### config.mk
export PLATFORM = ihp-sg13g2
export DESIGN_NAME = vmem_bus_arbiter
export DESIGN_NICKNAME = d
export VERILOG_FILES = /design/src/rtl/vmem_arb_pkg.sv /design/src/rtl/rr_pick2.sv /design/src/rtl/vmem_bus_arbiter.sv
export SDC_FILE = /design/constraint.sdc
export NUM_CORES = 1
export LEC_CHECK = 0
export BUFFER_PORTS_ARGS = -buffer_cell sg13g2_buf_4
export CORE_UTILIZATION = 54
export CTS_BUF_LIST = sg13g2_buf_4 sg13g2_buf_8
export DETAILED_ROUTE_END_ITERATION = 16
export PLACE_DENSITY_LB_ADDON = 0.2
export SYNTH_ARGS = -nofsm -noshare
export SYNTH_HDL_FRONTEND = slang
export SYNTH_SLANG_ARGS = --single-unit
export TNS_END_PERCENT = 1
### constraint.sdc
create_clock -name clk_i -period 2.47 [get_ports clk_i]
set_input_delay 0.247 -clock clk_i [delete_from_list [all_inputs] [get_ports clk_i]]
set_output_delay 0.247 -clock clk_i [all_outputs]
set_load 0.02 [all_outputs]
### src/rtl/vmem_arb_pkg.sv
// Shared types and constants for the vector/scalar memory bus arbiter.
package vmem_arb_pkg;

  typedef enum logic [1:0] {
    ARB_IDLE,
    ARB_ISSUE,
    ARB_WAIT_RESP,
    ARB_DONE
  } arb_state_e;

  localparam logic PORT_SCALAR = 1'b0;
  localparam logic PORT_VECTOR = 1'b1;

  localparam int unsigned DefaultCntW = 16;

endpackage

### src/rtl/rr_pick2.sv
// Combinational two-way round-robin pick with lock override.
module rr_pick2 (
  input  logic [1:0] valid_i,
  input  logic       ptr_i,
  input  logic       lock_hold_i,
  input  logic       held_idx_i,
  output logic       grant_valid_o,
  output logic       grant_idx_o
);

  // A held lock grants only the held port; the other port waits even if it is the only one valid.
  always_comb begin
    grant_valid_o = 1'b0;
    grant_idx_o   = ptr_i;
    if (lock_hold_i) begin
      grant_valid_o = valid_i[held_idx_i];
      grant_idx_o   = held_idx_i;
    end else if (valid_i[0] && valid_i[1]) begin
      grant_valid_o = 1'b1;
      grant_idx_o   = ptr_i;
    end else if (valid_i[0]) begin
      grant_valid_o = 1'b1;
      grant_idx_o   = 1'b0;
    end else if (valid_i[1]) begin
      grant_valid_o = 1'b1;
      grant_idx_o   = 1'b1;
    end
  end

endmodule

### src/rtl/vmem_bus_arbiter.sv
// Shares one 32-bit memory bus between the scalar LSU (port 0) and the VLSU (port 1),
// one outstanding access at a time, with a per-port lock for multi-word vector accesses.
module vmem_bus_arbiter
  import vmem_arb_pkg::*;
#(
  parameter int unsigned CNT_W = DefaultCntW
) (
  input  logic             clk_i,
  input  logic             rst_i,
  input  logic             p0_valid_i,
  input  logic             p0_write_i,
  input  logic [31:0]      p0_addr_i,
  input  logic [31:0]      p0_wdata_i,
  input  logic [3:0]       p0_wmask_i,
  input  logic             p0_lock_i,
  output logic             p0_ready_o,
  output logic             p0_resp_valid_o,
  output logic [31:0]      p0_resp_rdata_o,
  input  logic             p1_valid_i,
  input  logic             p1_write_i,
  input  logic [31:0]      p1_addr_i,
  input  logic [31:0]      p1_wdata_i,
  input  logic [3:0]       p1_wmask_i,
  input  logic             p1_lock_i,
  output logic             p1_ready_o,
  output logic             p1_resp_valid_o,
  output logic [31:0]      p1_resp_rdata_o,
  output logic             mem_valid_o,
  output logic             mem_write_o,
  output logic [31:0]      mem_addr_o,
  output logic [31:0]      mem_wdata_o,
  output logic [3:0]       mem_wmask_o,
  input  logic             mem_ready_i,
  input  logic             mem_resp_valid_i,
  input  logic [31:0]      mem_resp_rdata_i,
  output logic [CNT_W-1:0] p0_grants_o,
  output logic [CNT_W-1:0] p1_grants_o
);

  arb_state_e       state_q, state_d;
  logic             owner_q, owner_d;
  logic             write_q, write_d;
  logic [31:0]      addr_q, addr_d;
  logic [31:0]      wdata_q, wdata_d;
  logic [3:0]       wmask_q, wmask_d;
  logic [31:0]      rdata_q, rdata_d;
  logic             ptr_q, ptr_d;
  logic             lock_hold_q, lock_hold_d;
  logic             lock_idx_q, lock_idx_d;
  logic [CNT_W-1:0] cnt0_q, cnt0_d;
  logic [CNT_W-1:0] cnt1_q, cnt1_d;

  logic grant_valid;
  logic grant_idx;

  rr_pick2 u_pick (
    .valid_i       ({p1_valid_i, p0_valid_i}),
    .ptr_i         (ptr_q),
    .lock_hold_i   (lock_hold_q),
    .held_idx_i    (lock_idx_q),
    .grant_valid_o (grant_valid),
    .grant_idx_o   (grant_idx)
  );

  // Next-state: capture in IDLE, track the bus handshake, retire and update lock/counters in DONE.
  always_comb begin
    state_d     = state_q;
    owner_d     = owner_q;
    write_d     = write_q;
    addr_d      = addr_q;
    wdata_d     = wdata_q;
    wmask_d     = wmask_q;
    rdata_d     = rdata_q;
    ptr_d       = ptr_q;
    lock_hold_d = lock_hold_q;
    lock_idx_d  = lock_idx_q;
    cnt0_d      = cnt0_q;
    cnt1_d      = cnt1_q;
    unique case (state_q)
      ARB_IDLE: begin
        if (grant_valid) begin
          owner_d = grant_idx;
          if (grant_idx == PORT_VECTOR) begin
            write_d = p1_write_i;
            addr_d  = p1_addr_i;
            wdata_d = p1_write_i ? p1_wdata_i : 32'h0;
            wmask_d = p1_write_i ? p1_wmask_i : 4'h0;
          end else begin
            write_d = p0_write_i;
            addr_d  = p0_addr_i;
            wdata_d = p0_write_i ? p0_wdata_i : 32'h0;
            wmask_d = p0_write_i ? p0_wmask_i : 4'h0;
          end
          ptr_d   = ~grant_idx;
          state_d = ARB_ISSUE;
        end
      end
      ARB_ISSUE: begin
        if (mem_ready_i) begin
          if (write_q) begin
            state_d = ARB_DONE;
          end else if (mem_resp_valid_i) begin
            rdata_d = mem_resp_rdata_i;
            state_d = ARB_DONE;
          end else begin
            state_d = ARB_WAIT_RESP;
          end
        end
      end
      ARB_WAIT_RESP: begin
        if (mem_resp_valid_i) begin
          rdata_d = mem_resp_rdata_i;
          state_d = ARB_DONE;
        end
      end
      ARB_DONE: begin
        lock_idx_d = owner_q;
        if (owner_q == PORT_VECTOR) begin
          lock_hold_d = p1_lock_i;
          cnt1_d      = (cnt1_q == '1) ? cnt1_q : cnt1_q + CNT_W'(1);
        end else begin
          lock_hold_d = p0_lock_i;
          cnt0_d      = (cnt0_q == '1) ? cnt0_q : cnt0_q + CNT_W'(1);
        end
        state_d = ARB_IDLE;
      end
      default: state_d = ARB_IDLE;
    endcase
  end

  // State register; a reset drops any in-flight access without a ready.
  always_ff @(posedge clk_i) begin
    if (rst_i) begin
      state_q     <= ARB_IDLE;
      owner_q     <= PORT_SCALAR;
      write_q     <= 1'b0;
      addr_q      <= '0;
      wdata_q     <= '0;
      wmask_q     <= '0;
      rdata_q     <= '0;
      ptr_q       <= PORT_SCALAR;
      lock_hold_q <= 1'b0;
      lock_idx_q  <= PORT_SCALAR;
      cnt0_q      <= '0;
      cnt1_q      <= '0;
    end else begin
      state_q     <= state_d;
      owner_q     <= owner_d;
      write_q     <= write_d;
      addr_q      <= addr_d;
      wdata_q     <= wdata_d;
      wmask_q     <= wmask_d;
      rdata_q     <= rdata_d;
      ptr_q       <= ptr_d;
      lock_hold_q <= lock_hold_d;
      lock_idx_q  <= lock_idx_d;
      cnt0_q      <= cnt0_d;
      cnt1_q      <= cnt1_d;
    end
  end

  // Outputs decode registered state only; non-owner response lines stay at zero.
  always_comb begin
    p0_ready_o      = (state_q == ARB_DONE) && (owner_q == PORT_SCALAR);
    p1_ready_o      = (state_q == ARB_DONE) && (owner_q == PORT_VECTOR);
    p0_resp_valid_o = p0_ready_o && !write_q;
    p1_resp_valid_o = p1_ready_o && !write_q;
    p0_resp_rdata_o = p0_resp_valid_o ? rdata_q : 32'h0;
    p1_resp_rdata_o = p1_resp_valid_o ? rdata_q : 32'h0;
    mem_valid_o     = (state_q == ARB_ISSUE);
    mem_write_o     = write_q;
    mem_addr_o      = addr_q;
    mem_wdata_o     = wdata_q;
    mem_wmask_o     = wmask_q;
    p0_grants_o     = cnt0_q;
    p1_grants_o     = cnt1_q;
  end

endmodule
# Word level (Yosys, flattened, before mapping)
# Index checks and enable logic that the tools add are counted.
op_classes:
  n_addsub: 2
  order_cmp: 1
  n_eq_ne: 9
  n_mux: 31
  n_bitwise: 4
  n_reduce_logical: 13
ops:
  columns: ["operator", "count"]
  rows:
  - ["32-bit 2-to-1 mux", 9]
  - ["32-bit one-hot mux with 2 select lines", 1]
  - ["16-bit by 1-bit adder with 16-bit output, second input constant", 2]
  - ["16-bit equality test, second input constant", 2]
  - ["1-bit 2-to-1 mux", 14]
  - ["4-bit 2-to-1 mux", 3]
  - ["3-bit AND reduction", 4]
  - ["2-bit one-hot mux with 4 select lines", 1]
  - ["2-bit 2-to-1 mux", 3]
  - ["2-bit inequality test, second input constant", 3]
  - ["1-bit logical AND", 5]
  - ["2-bit equality test, second input constant", 2]
  - ["1-bit inverter", 4]
  - ["2-bit by 1-bit equality test with 1-bit output, second input constant", 1]
  - ["2-bit zero test", 1]
  - ["1-bit by 2-bit < comparator with 1-bit output, second input constant", 1]
  - ["2-bit by 1-bit inequality test with 1-bit output, second input constant", 1]
  - ["2-bit AND reduction", 1]
  - ["2-bit nonzero test", 1]
  - ["1-bit zero test", 1]
word_totals:
  reg_bits: 139
  input_bits: 178
  out_inout_bits: 170
  word_cells: 72

# Longest topological paths before layout
# Gate-level depths: netlist of the first run.
depth:
  word_depth: 6
  mapped_depth: 9
  mapped_depth_nobuf: 5

# Modules after synthesis
# Synthesis of the first run repeated with hierarchy kept, for this count alone.
hier_totals:
  hier_cells: 808
  area_unflattened_um2: 13595.3
by_module_without_submodules:
  columns: ["mod", "instances", "cells_each", "area_each_um2", "seq_area_each_um2"]
  rows:
  - ["vmem_bus_arbiter", 1, 800, 13515.5, 6809.4]
  - ["rr_pick2", 1, 8, 79.8, 0.0]

# Worst setup path before layout of the first run
# OpenSTA, ideal clock, no wires.
synth_timing:
  path_kind: "reg-to-output"
  startpoint: "register state_q[1]"
  endpoint: "output p1_resp_rdata_o[22]"
  t_arrival_ns: 1.038
  required_time_ns: 2.223
  path_slack_ns: 1.185
  stages_incl_launch_ff: 8
  n_path_buf: 4
  path_cell_list: "dfrbpq_1 buf_8 and3_1 buf_8 nor2b_1 buf_1 buf_1 and2_1"
synth_via:
  elab_chain_cells: 4
synth_rtl:
  columns: ["element", "line", "source"]
  rows:
  - ["start: declaration", "vmem_bus_arbiter.sv:40", "arb_state_e state_q, state_d;"]
  - ["start signal: assignment", "vmem_bus_arbiter.sv:147", "state_q <= state_d;"]
  - ["2-bit equality test", "vmem_bus_arbiter.sv:165", "p1_ready_o = (state_q == ARB_DONE) && (owner_q == PORT_VECTOR);"]
  - ["1-bit logical AND", "vmem_bus_arbiter.sv:165", null]
  - ["net p1_ready_o", "vmem_bus_arbiter.sv:25", "output logic p1_ready_o,"]
  - ["1-bit logical AND", "vmem_bus_arbiter.sv:167", "p1_resp_valid_o = p1_ready_o && !write_q;"]
  - ["net p1_resp_valid_o", "vmem_bus_arbiter.sv:26", "output logic p1_resp_valid_o,"]
  - ["32-bit 2-to-1 mux", "vmem_bus_arbiter.sv:169", "p1_resp_rdata_o = p1_resp_valid_o ? rdata_q : 32'h0;"]
  - ["end: declaration", "vmem_bus_arbiter.sv:27", "output logic [31:0] p1_resp_rdata_o,"]
# The timed path passes the listed nets, and every way through them passes these cells.

# Worst setup path after layout of the first run
layout_timing:
  startpoint: "register state_q[1]"
  endpoint: "output p1_resp_rdata_o[0]"
layout_via:
  elab_chain_cells: 4
layout_rtl:
  columns: ["element", "line"]
  rows:
  - ["2-bit equality test", "vmem_bus_arbiter.sv:165"]
  - ["1-bit logical AND", "vmem_bus_arbiter.sv:165"]
  - ["1-bit logical AND", "vmem_bus_arbiter.sv:167"]
  - ["32-bit 2-to-1 mux", "vmem_bus_arbiter.sv:169"]
# No other way between the ends.

==> reports/qor_table.md, run 1 <==
| Quantity | This run | Unit |
|---|---|---|
| Status | complete, but fails checks | - |
| Violated checks | fanout limit | - |
| Maximum clock rate | 0.5494 | GHz |
| Fraction of layout instances using a drive strength above 1 | 29.68 | % |
| Number of optimization iterations in the first detailed-route pass | 5 | - |
| Effective utilization at floorplan | 55.15 | % |
| Tcrit/Tclk final | 73.69 | % |
| Number of hold buffers added after CTS | 0 | - |
| Antenna violations before repair | 0 | - |
| Register bit total from synthesis | 139 | - |
| Leakage | 392.9 | nW |
| Global placement routability congestion | 0.6295 | - |
| Worst path max stage delay | 0.38 | ns |
| Final Critical Period | 1.820 | ns |
| Number of placement rows | 40 | - |
| Number of levels in the clock H-tree | 5 | - |
| Post-synth cell types | 32 | - |
| Top_reg_cell synth | dfrbpq_1 | - |
| Reg-to-reg slack, setup | 0.90 | ns |
| Main area contributors after synthesis | dfrbpq_1 53%, a21oi_1 11%, nand2_1 6.4% | - |
| Final worst hold slack | 0.1157 | ns |
| Number of global-route vias before repair | 7,752 | - |
| Clock Latency Late Sink | 0.30 | ns |
| Pin slew with the least headroom to its limit | 0.5664 | ns |
| Register-to-Register Path Depth | 8 | - |
| Critical path cell sequence | and3_1 > nor2b_1 > buf_1 > and2_1 > buf_4 | - |
| Buffers from clock root to sink, at most | 3 | - |
| Endpoint of the worst-slack reg-to-reg timing path | mem_wdata_o[9]$_SDFFE_PP0P_ | - |
| Simple-gate area share of the yosys netlist | 19.13 | % |
| Nets | 1,530 | - |
| Root buffer selected by CTS | buf_8 | - |
| Floorplan die area | 35,720 | um^2 |
| Largest family of logic cells by synthesized area | compound AO/OA/AOI/OAI gates | - |
| Top-area cell type share of the netlist area | 53.17 | % |
| VDD IR max | 7.669 | mV |
| Total number of vias | 7,603 | - |
| Count of port buffers added during placement | 347 | - |
| Total routing resource utilization after global routing | 13.65 | % |
| Hold EP | mem_addr_o[22]$_SDFFE_PP0P_ | - |
| Number of endpoints failing setup at the final stage | 0 | - |
| Drt total wl | 37,070 | um |
| Post-synthesis cell type with the largest combined area | dfrbpq_1 | - |
| CTS clk-pin slew, worst paths | 0.03 | ns |
| CP endpoint kind | output port | - |
| Critical-path cell with the highest stage delay | nor2b_1 | - |
| Chip Width | 189.0 | um |
| Classification of the worst setup path | flop to output port | - |
| Proportion of synthesized area in mux cells | 0 | % |
| Critical path startpoint category | flop | - |
| Fraction of the yosys area taken by sequential cells | 53.17 | % |
| Hold-critical path depth | 3 | - |
| Ports placed on the boundary | 348 | - |
| TritonCTS clock tree | built | - |
| Data required time of the critical path | 2.22 | ns |
| Grt ovf | 0 | - |
| Number of remaining DRC errors | 0 | - |
| Antenna diodes | 0 | - |
| Pin count of the biggest net entering global routing | 17 | - |
| Dpl cell area | 18,790 | um^2 |
| Chip height | 189.0 | um |
| CORE AREA | 23,220 | um^2 |
| Worst Hold Launch | p1_addr_i[22] | - |
| Post-synthesis average cell area | 15.87 | um^2 |
| Design Area, Final | 20,010 | um^2 |
| Crit path arrival time | 1.57 | ns |
| Worst-case headroom to the max-slew limit | 77.41 | % |
| Pwr/cell area | 318.2 | nW/um^2 |
| Yosys Warn Count | 1 | - |
| RSZ-0062 raised after global routing | no | - |
| CTS resizes | 0 | - |
| Max-fanout violation count | 1 | - |
| Aggregate negative setup slack | 0 | ns |
| Routed length on Metal3 | 16,290 | um |
| Number of violations of the max-capacitance limit | 0 | - |
| Worst hold path type | input port to flop | - |
| Post-synthesis compound-gate area fraction | 19.98 | % |
| Number of buffers added by the clock tree synthesis step | 49 | - |
| Tapcells | 0 | - |
| DRT Metal2 WL | 19,570 | um |
| Routed wire length on Metal4 | 1204 | um |
| First-pass GRT wire length | 55,690 | um |
| Area growth syn-to-layout | 56.23 | % |
| Hold violation total from the final report | 0 | - |
| Total number of clock tree sinks | 139 | - |
| Average vias per placed instance | 5.586 | - |
| Launching point of the worst reg2reg path | lock_idx_q$_SDFFE_PP0P_ | - |
| Average routed wire per standard cell | 27.23 | um |
| Setup Skew | 0.004888 | ns |
| Number of DRC markers after the initial detailed-route iteration | 492 | - |
| Total power of the final layout | 0.006367 | W |
| CP Max Fanout | 8 | - |
| Summed instance area of the synthesized netlist | 12,810 | um^2 |
| Final HPWL DP | 28,750 | um |
| Antenna Nets Post-Route | 0 | - |
| Xor/xnor cell area share of the yosys netlist | 1.813 | % |
| Final Max Slew Viols | 0 | - |
| Number of setup buffers added after CTS | 0 | - |
| Synthesized instance count | 807 | - |
## layout make-up
cell class                      count  area [um^2]
Fill cell                         800         3215
Clock buffer                       49         1156
Tie cell                          139         1009
Clock inverter                     11        59.88
Multi-Input combinational cell    575         5242
Sequential cell                   139         6809
Inverter                           20        108.9
Timing Repair Buffer              428         5625
## power breakdown
group	switching [W]	internal (W)	total, W
registers	0.0000748	0.00327	0.00335
logic	0.000441	0.000381	0.000822
clock network	0.000738	0.00146	0.00220
## stage by stage
stage	cells	utilization, %	setup WS [ns]
after floorplan	945	-	1.185
after global placement	1301	80.92	0.9111
after detailed placement	1301	80.92	0.8766
after CTS	1361	86.16	0.6737
after global routing	1361	86.16	0.4934
final	1361	86.16	0.6498
## sequential cells by signal, summed over array words and instances, names as in the netlist
register     flops
ptr_q            1
rdata_q         32
lock_hold_q      1
owner_q          1
mem_wmask_o      4
lock_idx_q       1
state_q          2
p1_grants_o     16
p0_grants_o     16
mem_write_o      1
mem_wdata_o     32
mem_addr_o      32
## cell usage in the layout (no fill, tap or decap), types with 37 or more instances in the layout
cell type / Yosys / layout
nand2_1: 113 / 113
buf_8: 3 / 49
buf_4: 4 / 347
dfrbpq_1: 139 / 139
o21ai_1: 83 / 83
a22oi_1: 37 / 37
a21oi_1: 150 / 150
and2_1: 69 / 69
tiehi: 1 / 139
buf_1: 43 / 81
## routing by layer
metal	part of all wire, %	global-route usage, %	vias up
Metal1	-	-	3854
Metal4	3.2	0.08743	0
Metal3	44	20.74	228
Metal2	53	35.41	3521
Metal5	0	0	-
## kinds of logic after synthesis
group / count (synthesis)
xor+xnor: 16
flops: 139
buf+inv: 92
simple gates: 286
compound gates: 273
other cells: 1
## critical path, delay by kind of cell (launching register included)
kind | cells | cell delay [ns]
and+or+nand+nor | 3 | 0.68
buffers and inverters | 2 | 0.35
DFF | 1 | 0.24
## cells in the mapped netlist (all sizes together) (4+ instances only)
master,number
buf,72
nor3,17
nand3,5
a22oi,37
or2,4
dfrbpq,139
nor2,35
and3,4
nand2b,8
nor4,7
o21ai,83
nor2b,8
a21oi,150
nand4,11
xnor2,12
and2,69
xor2,4
inv,20
nand2,113
## worst max-delay path by stage
stage                             from                      endpoint  slack, ns  cells past startpoint
2_1_floorplan  state_q[1]$_SDFFE_PP0P_           p1_resp_rdata_o[22]       1.19                      7
3_3_place_gp                p0_valid_i  mem_wdata_o[17]$_SDFFE_PP0P_       0.91                      7
3_5_place_dp                p0_valid_i    mem_addr_o[7]$_SDFFE_PP0P_       0.88                      8
4_1_cts        state_q[1]$_SDFFE_PP0P_           p1_resp_rdata_o[23]       0.67                      5
5_1_grt        state_q[1]$_SDFFE_PP0P_           p1_resp_rdata_o[15]       0.49                      5
6_report       state_q[1]$_SDFFE_PP0P_            p1_resp_rdata_o[0]       0.65                      5
(Power assumes the default switching activity.)
==> run 2, diff against run 1 <==
Settings changed: ABC_AREA set to 1, CORE_UTILIZATION 54 to 45.
Clock period 2.47 ns to 1.46 ns, I/O delays scaled along.
==> reports/qor_table.md, run 2 <==
| Quantity | This run | Unit | vs previous |
|---|---|---|---|
| Data required time of the critical path | 1.63 | ns | -0.59 ns |
| Nets | 1,594 | - | +4.2% |
| Fraction of layout instances using a drive strength above 1 | 34.50 | % | +4.8 points |
| Average routed wire per standard cell | 25.00 | um | -8.2% |
| Most prevalent standard cell on the critical path | nor3_2 | - |  |
| Classification of the worst setup path | flop to flop | - |  |
| CTS clk-pin slew, worst paths | 0.03 | ns | about the same |
| Synthesized instance count | 809 | - | +0.25% |
| Status | complete, but fails checks | - |  |
| Total number of clock tree sinks | 139 | - | unchanged |
| Reg-to-reg slack, setup | -0.02 | ns | -0.92 ns |
| Count leader, synth | dfrbpq_1 | - |  |
| Logic gate share of total power | 15.4 | % | +2.5 points |
| Setup Skew | 0.006121 | ns | +0.001233 ns |
| Number of DRC markers after the initial detailed-route iteration | 314 | - | -36% |
| Switching fraction of total power | 20.33 | % | +0.65 points |
| Effective utilization at floorplan | 46.18 | % | -9.0 points |
| Kind of cell adding the most delay to the critical path | simple AND/OR/NAND/NOR gates | - |  |
| Root buffer selected by CTS | buf_8 | - |  |
| Worst-case headroom to the max-slew limit | 81.73 | % | +4.3 points |
| Number of violations of the max-capacitance limit | 0 | - | unchanged |
| Switching power summed over all nets | 0.002288 | W | +83% |
| Part of the total power dissipated in sequential elements | 51.6 | % | -0.9 points |
| WP buf/inv | 2 | - | unchanged |
| Total number of vias | 7,349 | - | -3.3% |
| Antenna Nets Post-Route | 0 | - | unchanged |
| Post-synthesis average cell area | 15.41 | um^2 | -2.9% |
| Number of global-route vias before repair | 7,662 | - | -1.2% |
| Aggregate negative setup slack | -0.06180 | ns | -0.06180 ns |
| CP endpoint kind | flop | - |  |
| Post-synth cell types | 28 | - | -13% |
| Worst hold path type | input port to flop | - |  |
| Main area contributors after synthesis | dfrbpq_1 55%, a21oi_1 9.6%, a22oi_1 5.9% | - |  |
| Commonest cells after routing, fill and taps aside | 353 x buf_4, 139 x tiehi, 132 x a21oi_1, 132 x dfrbpq_1, 91 x buf_1 | - |  |
| Final Critical Period | 1.482 | ns |  |
| Pwr/cell area | 546.4 | nW/um^2 | +72% |
| First-pass GRT wire length | 52,670 | um | -5.4% |
| Critical-path cell with the highest stage delay | dfrbpq_1 | - |  |
| Average vias per placed instance | 5.154 | - | -7.7% |
| Cell internal pwr | 0.008964 | W | +75% |
| Drt total wl | 35,640 | um | -3.8% |
| Total routing resource utilization after global routing | 11.42 | % | -2.2 points |
| Area growth syn-to-layout | 65.17 | % |  |
| Number of buffers added by the clock tree synthesis step | 49 | - | unchanged |
| Chip Width | 201.4 | um | +6.6% |
| Crit path arrival time | 1.65 | ns | +0.08 ns |
| CP Max Fanout | 8 | - | unchanged |
| Number of endpoints failing setup at the final stage | 6 | - | +6 |
| Hold violation total from the final report | 0 | - | unchanged |
| Count of port buffers added during placement | 347 | - | unchanged |
| Most common cell after layout, fill and taps aside | buf_4 | - |  |
| Fraction of the yosys area taken by sequential cells | 54.63 | % | +1.5 points |
| RSZ-0062 raised after global routing | yes | - |  |
| Leakage | 584.0 | nW | +49% |
| Buffers from clock root to sink, at most | 3 | - | unchanged |
| Max-fanout violation count | 1 | - | unchanged |
| Commonest cells in the netlist | 139 x dfrbpq_1, 132 x a21oi_1, 97 x nor2_1 | - |  |
| Final Max Slew Viols | 0 | - | unchanged |
| Clock Latency Late Sink | 0.30 | ns | about the same |
| Antenna violations before repair | 0 | - | unchanged |
| Violated checks | fanout limit, setup timing | - |  |
| Finished Core Util | 76.28 | % | -9.9 points |
| VDD IR max | 8.545 | mV | +11% |
| TritonCTS clock tree | built | - |  |
| Critical path startpoint category | flop | - |  |
| Tcrit/Tclk final | 101.5 | % |  |
| Relative contribution of the clock network to total power | 33.0 | % | -1.6 points |
| CORE AREA | 26,990 | um^2 | +16% |
| Pin slew with the least headroom to its limit | 0.4581 | ns | -0.1083 ns |
| Total power of the final layout | 0.01125 | W | +77% |
| Number of remaining DRC errors | 0 | - | unchanged |
| Pre-CTS setup slack | -0.06483 | ns | -0.9414 ns |
| Final worst hold slack | 0.02643 | ns | -0.08923 ns |
| Top_reg_cell synth | dfrbpq_1 | - |  |
| Pin count of the biggest net entering global routing | 17 | - | unchanged |
| Register bit total from synthesis | 139 | - | unchanged |
| Antenna diodes | 0 | - | unchanged |
| Yosys Warn Count | 1 | - | unchanged |
| Number of levels in the clock H-tree | 5 | - | unchanged |
| Global placement routability congestion | 0.5931 | - | -5.8% |
| Number of optimization iterations in the first detailed-route pass | 4 | - | -1 |
| Summed instance area of the synthesized netlist | 12,470 | um^2 | -2.7% |
| Final HPWL DP | 28,990 | um | +0.85% |
| Top-area cell type share of the netlist area | 54.63 | % | +1.5 points |
| Post-route setup slack | -0.02244 | ns | -0.6723 ns |
| Ports placed on the boundary | 348 | - | unchanged |
| Grt ovf | 0 | - | unchanged |
| Floorplan die area | 40,580 | um^2 | +14% |
| Post-synthesis cell type with the largest combined area | dfrbpq_1 | - |  |
| Tapcells | 0 | - | unchanged |
| Critical path cell sequence | inv_1 > nor3_2 > nand4_1 > nor3_2 > nand3_1 > nor3_2 > nand3_1 > buf_4 > nand2_2 > nand2_1 > a21oi_1 | - |  |
| Worst path max stage delay | 0.18 | ns | -0.20 ns |
| Chip height | 201.4 | um | +6.6% |
| Number of placement rows | 43 | - | +7.5% |
| Maximum clock rate | 0.6746 | GHz |  |
## run 2: layout make-up
cell class / count / area, um^2
clock buffers: 49 / 1156
clock inverters: 12 / 65.32
fillers: 1178 / 6403
inverters: 76 / 433.6
multi-input cells: 533 / 4846
flip-flops and latches: 139 / 6822
tie cells: 139 / 1009
repair buffers: 478 / 6260
## run 2: cells by family (layout without fill, tap and decap cells)
group	count (synthesis)	count (layout)	share of synthesized area (%)
compound gates	278	278	21.28
other cells	1	139	0.05823
xor+xnor	8	8	0.9316
buf+inv	136	615	7.439
simple gates	247	247	15.66
flops	139	139	54.63
## run 2: tightest hold or removal path: cells and delay by family
family,cells,cell delay (ns)
buf+inv,1,0.06
compound gates,1,0.05
simple gates,1,0.03
## run 2: timing repair
item                                   4_1_cts  5_1_grt
endpoints found under the hold margin        0        1
hold buffers                                 0        1
setup buffers                                6        0
pin swaps                                    5        3
setup endpoints to repair                   97      122
gates resized for setup                     18       52
## run 2: final timing paths
| check | start | to | cells past startpoint |
|---|---|---|---|
| max | p1_grants_o[2]$_SDFFE_PP0P_ | p1_grants_o[11]$_SDFFE_PP0P_ | 11 |
| min | p1_addr_i[4] | mem_addr_o[4]$_SDFFE_PP0P_ | 3 |
| max reg2reg | p1_grants_o[2]$_SDFFE_PP0P_ | p1_grants_o[11]$_SDFFE_PP0P_ | 11 |
| min reg2reg | p1_grants_o[6]$_SDFFE_PP0P_ | p1_grants_o[6]$_SDFFE_PP0P_ | 2 |
## run 2: layer usage
metal	part of all wire (%)	track usage, %	wire (um)	up-vias
Metal1	-	-	-	3932
Metal2	55	28.84	19460	3311
Metal3	44	17.95	15560	106
Metal4	1.8	0	631	0
Metal5	0	0	0	-
## run 2: power groups by stage
stage	clock network [W]	logic (W)	registers, W
2_1_floorplan	0	0.000616	0.00596
3_3_place_gp	0	0.00165	0.00584
3_5_place_dp	0	0.00168	0.00584
4_1_cts	0.00375	0.00170	0.00581
5_1_grt	0.00394	0.00188	0.00583
6_report	0.00371	0.00173	0.00581
## run 2: per-stage QoR
step | instance area, um^2 | instances
6_report | 20590 | 1426
5_1_grt | 20590 | 1426
4_1_cts | 20370 | 1425
3_5_place_dp | 19050 | 1358
3_3_place_gp | 19030 | 1356
2_1_floorplan | 13470 | 947
==> run 3, diff against run 2 <==
Settings changed: CORE_MARGIN set to 24, SYNTH_HIERARCHICAL set to 1.
==> reports/qor_table.md, run 3 <==
| Quantity | This run | Unit | vs previous |
|---|---|---|---|
| Status | complete, but fails checks | - |  |
| Violated checks | fanout limit, setup timing | - |  |
| Largest family of logic cells by synthesized area | compound AO/OA/AOI/OAI gates | - |  |
| Post-synthesis average cell area | 15.58 | um^2 | +1.1% |
| Proportion of synthesized area in mux cells | 0 | % | unchanged |
| Critical path startpoint category | flop | - |  |
| Routed wire length on Metal4 | 1018 | um | +61% |
| Average routed wire per standard cell | 27.25 | um | +9.0% |
| TritonCTS clock tree | built | - |  |
| Switching fraction of total power | 19.71 | % | -0.62 points |
| Antenna diodes | 0 | - | unchanged |
| Synthesized instance count | 817 | - | +0.99% |
| Global placement routability congestion | 0.6106 | - | +3.0% |
| Max-fanout violation count | 1 | - | unchanged |
| Top-area cell type share of the netlist area | 53.50 | % | -1.1 points |
| First-pass GRT wire length | 57,540 | um | +9.3% |
| Hold violation total from the final report | 0 | - | unchanged |
| Total routing resource utilization after global routing | 10.95 | % | -0.47 points |
| Nets | 1,616 | - | +1.4% |
| CP endpoint kind | flop | - |  |
| Root buffer selected by CTS | buf_8 | - |  |
| Final Max Slew Viols | 0 | - | unchanged |
| Floorplan die area | 46,740 | um^2 | +15% |
| Average vias per placed instance | 5.155 | - | about the same |
| Number of optimization iterations in the first detailed-route pass | 4 | - | unchanged |
| Part of the total power dissipated in sequential elements | 52.2 | % | +0.6 points |
| Grt ovf | 0 | - | unchanged |
| Classification of the worst setup path | flop to flop | - |  |
| Post-synthesis compound-gate area fraction | 19.45 | % | -1.8 points |
| Tcrit/Tclk final | 105.7 | % | +4.2 points |
| Xor/xnor cell area share of the yosys netlist | 2.395 | % | +1.5 points |
| CTS clk-pin slew, worst paths | 0.03 | ns | about the same |
| Logic gate share of total power | 14.1 | % | -1.3 points |
| DRT Metal2 WL | 18,480 | um | -5.0% |
| Pin count of the biggest net entering global routing | 17 | - | unchanged |
| Yosys Warn Count | 4 | - | +3 |
| Setup Skew | 0.005149 | ns | -0.0009724 ns |
| Commonest cells in the netlist | 139 x dfrbpq_1, 112 x a21oi_1, 106 x nor2_1 | - |  |
| RSZ-0062 raised after global routing | yes | - |  |
| Pwr/cell area | 526.8 | nW/um^2 | -3.6% |
| Number of endpoints failing setup at the final stage | 24 | - | +18 |
| Tapcells | 0 | - | unchanged |
| Worst hold path type | input port to flop | - |  |
| Simple-gate area share of the yosys netlist | 17.52 | % | +1.9 points |
| Post-synth cell types | 28 | - | unchanged |
| Register bit total from synthesis | 139 | - | unchanged |
| Worst-case headroom to the max-slew limit | 90.67 | % | +8.9 points |
| Commonest cells after routing, fill and taps aside | 352 x buf_4, 139 x tiehi, 132 x dfrbpq_1 | - |  |
| Effective utilization at floorplan | 46.62 | % | +0.44 points |
| Leakage | 579.9 | nW | -0.70% |
| Reg-to-reg slack, setup | -0.08 | ns | -0.06 ns |
| Chip height | 216.2 | um | +7.3% |
| CP Max Fanout | 6 | - | -2 |
| Chip Width | 216.2 | um | +7.3% |
| Final cell count without fillers | 1,447 | - | +1.5% |
| Relative contribution of the clock network to total power | 33.7 | % | +0.7 points |
| Finished Core Util | 76.26 | % | about the same |
| Post-route setup slack | -0.08356 | ns | -0.06113 ns |
| CORE AREA | 27,310 | um^2 | +1.2% |
| Number of DRC markers after the initial detailed-route iteration | 385 | - | +23% |
| Post-synthesis cell type with the largest combined area | dfrbpq_1 | - |  |
| Clock Latency Late Sink | 0.30 | ns | about the same |
| Number of global-route vias before repair | 7,809 | - | +1.9% |
| Data required time of the critical path | 1.63 | ns | about the same |
| Placed Instances | 1,382 | - | +1.8% |
| Buffers from clock root to sink, at most | 3 | - | unchanged |
| Antenna violations before repair | 0 | - | unchanged |
| Count leader, synth | dfrbpq_1 | - |  |
| Aggregate negative setup slack | -1.018 | ns | -0.9565 ns |
| Fraction of the yosys area taken by sequential cells | 53.50 | % | -1.1 points |
| Fraction of layout instances using a drive strength above 1 | 34.35 | % | -0.16 points |
| Total number of clock tree sinks | 139 | - | unchanged |
| Pin slew with the least headroom to its limit | 0.2340 | ns | -0.2241 ns |
| Number of levels in the clock H-tree | 5 | - | unchanged |
| Final worst hold slack | 0.02741 | ns | +0.0009742 ns |
| Main area contributors after synthesis | dfrbpq_1 54%, a21oi_1 8.0%, nor2_1 6.0% | - |  |
| Number of buffers added by the clock tree synthesis step | 49 | - | unchanged |
| Routed length on Metal3 | 19,930 | um | +28% |
| Final HPWL DP | 33,000 | um | +14% |
| Antenna Nets Post-Route | 0 | - | unchanged |
| Number of violations of the max-capacitance limit | 0 | - | unchanged |
| Count of port buffers added during placement | 347 | - | unchanged |
| Most common cell after layout, fill and taps aside | buf_4 | - |  |
| Top_reg_cell synth | dfrbpq_1 | - |  |
| Final Critical Period | 1.544 | ns | +0.06113 ns |
| Number of placement rows | 43 | - | unchanged |
| Area growth syn-to-layout | 63.58 | % |  |
| Switching power summed over all nets | 0.002162 | W | -5.5% |
| Cell internal pwr | 0.008807 | W | -1.8% |
| Summed instance area of the synthesized netlist | 12,730 | um^2 | +2.1% |
| VDD IR max | 8.686 | mV | +1.6% |
| Number of remaining DRC errors | 0 | - | unchanged |
| Crit path arrival time | 1.71 | ns | +0.06 ns |
| Drt total wl | 39,430 | um | +11% |
| Maximum clock rate | 0.6479 | GHz | -4.0% |
| Ports placed on the boundary | 348 | - | unchanged |
| Total number of vias | 7,459 | - | +1.5% |
run 3: cell families after synthesis:
group | after synthesis
buf+inv | 129
flops | 139
simple gates | 271
other cells | 1
xor+xnor | 21
compound gates | 256
run 3: area by class of cell:
cell class,instances,area (um^2)
sequential,139,6822
fill,1225,6483
timing repair buffer,494,6296
multi-input combinational,548,5075
clock buffer,49,1156
tie,139,1009
inverter,67,406.4
clock inverter,11,59.88
run 3: what timing repair did:
item	in CTS	in global routing
endpoints found under the setup margin	83	154
hold buffers	2	0
pin swaps	3	4
endpoints found under the hold margin	4	0
setup buffers	3	0
resized for setup	14	38
run 3: stage by stage:
stage               cell area, um^2  power, W  setup WS (ns)
floorplan                     13740  0.006406        -0.1497
global placement              19370  0.007228       0.001829
detailed placement            19370  0.007265       -0.06209
CTS                           20690   0.01099       -0.04519
global route                  20820   0.01136        -0.2536
finish                        20820   0.01097       -0.08356
run 3: final timing paths:
| check | startpoint | endpoint | depth (start not counted) |
|---|---|---|---|
| max reg2reg | p0_grants_o[1]$_SDFFE_PP0P_ | p0_grants_o[4]$_SDFFE_PP0P_ | 12 |
| min reg2reg | rdata_q[25]$_SDFFE_PP0P_ | rdata_q[25]$_SDFFE_PP0P_ | 2 |
| min | p0_addr_i[16] | mem_addr_o[16]$_SDFFE_PP0P_ | 3 |
| max | p0_grants_o[1]$_SDFFE_PP0P_ | p0_grants_o[4]$_SDFFE_PP0P_ | 12 |
run 3: worst max-delay path, stage by stage, from the launching register on:
cell,delay [ns]
dfrbpq_2,0.18
nand2_2,0.06
nor3_2,0.08
nand4_1,0.17
nor3_2,0.11
nand4_1,0.15
nor3_2,0.12
nand3_1,0.17
buf_1,0.11
buf_2,0.10
nand3_1,0.05
nand2_1,0.05
nor2_1,0.06
run 3: power by group through the flow:
| stage | sequential (W) | combinational [W] | clock (W) |
|---|---|---|---|
| finish | 0.00572 | 0.00155 | 0.00370 |
| global route | 0.00574 | 0.00168 | 0.00393 |
| CTS | 0.00572 | 0.00152 | 0.00375 |
| detailed placement | 0.00576 | 0.00151 | 0 |
| global placement | 0.00575 | 0.00148 | 0 |
| floorplan | 0.00586 | 0.000548 | 0 |
run 3: routing by layer:
layer	vias up	part of all wire [%]	global-route usage, %
Metal2	3324	47	24.18
Metal3	136	51	19.79
Metal1	3999	-	-
Metal5	-	0	0
Metal4	0	2.6	0.2122
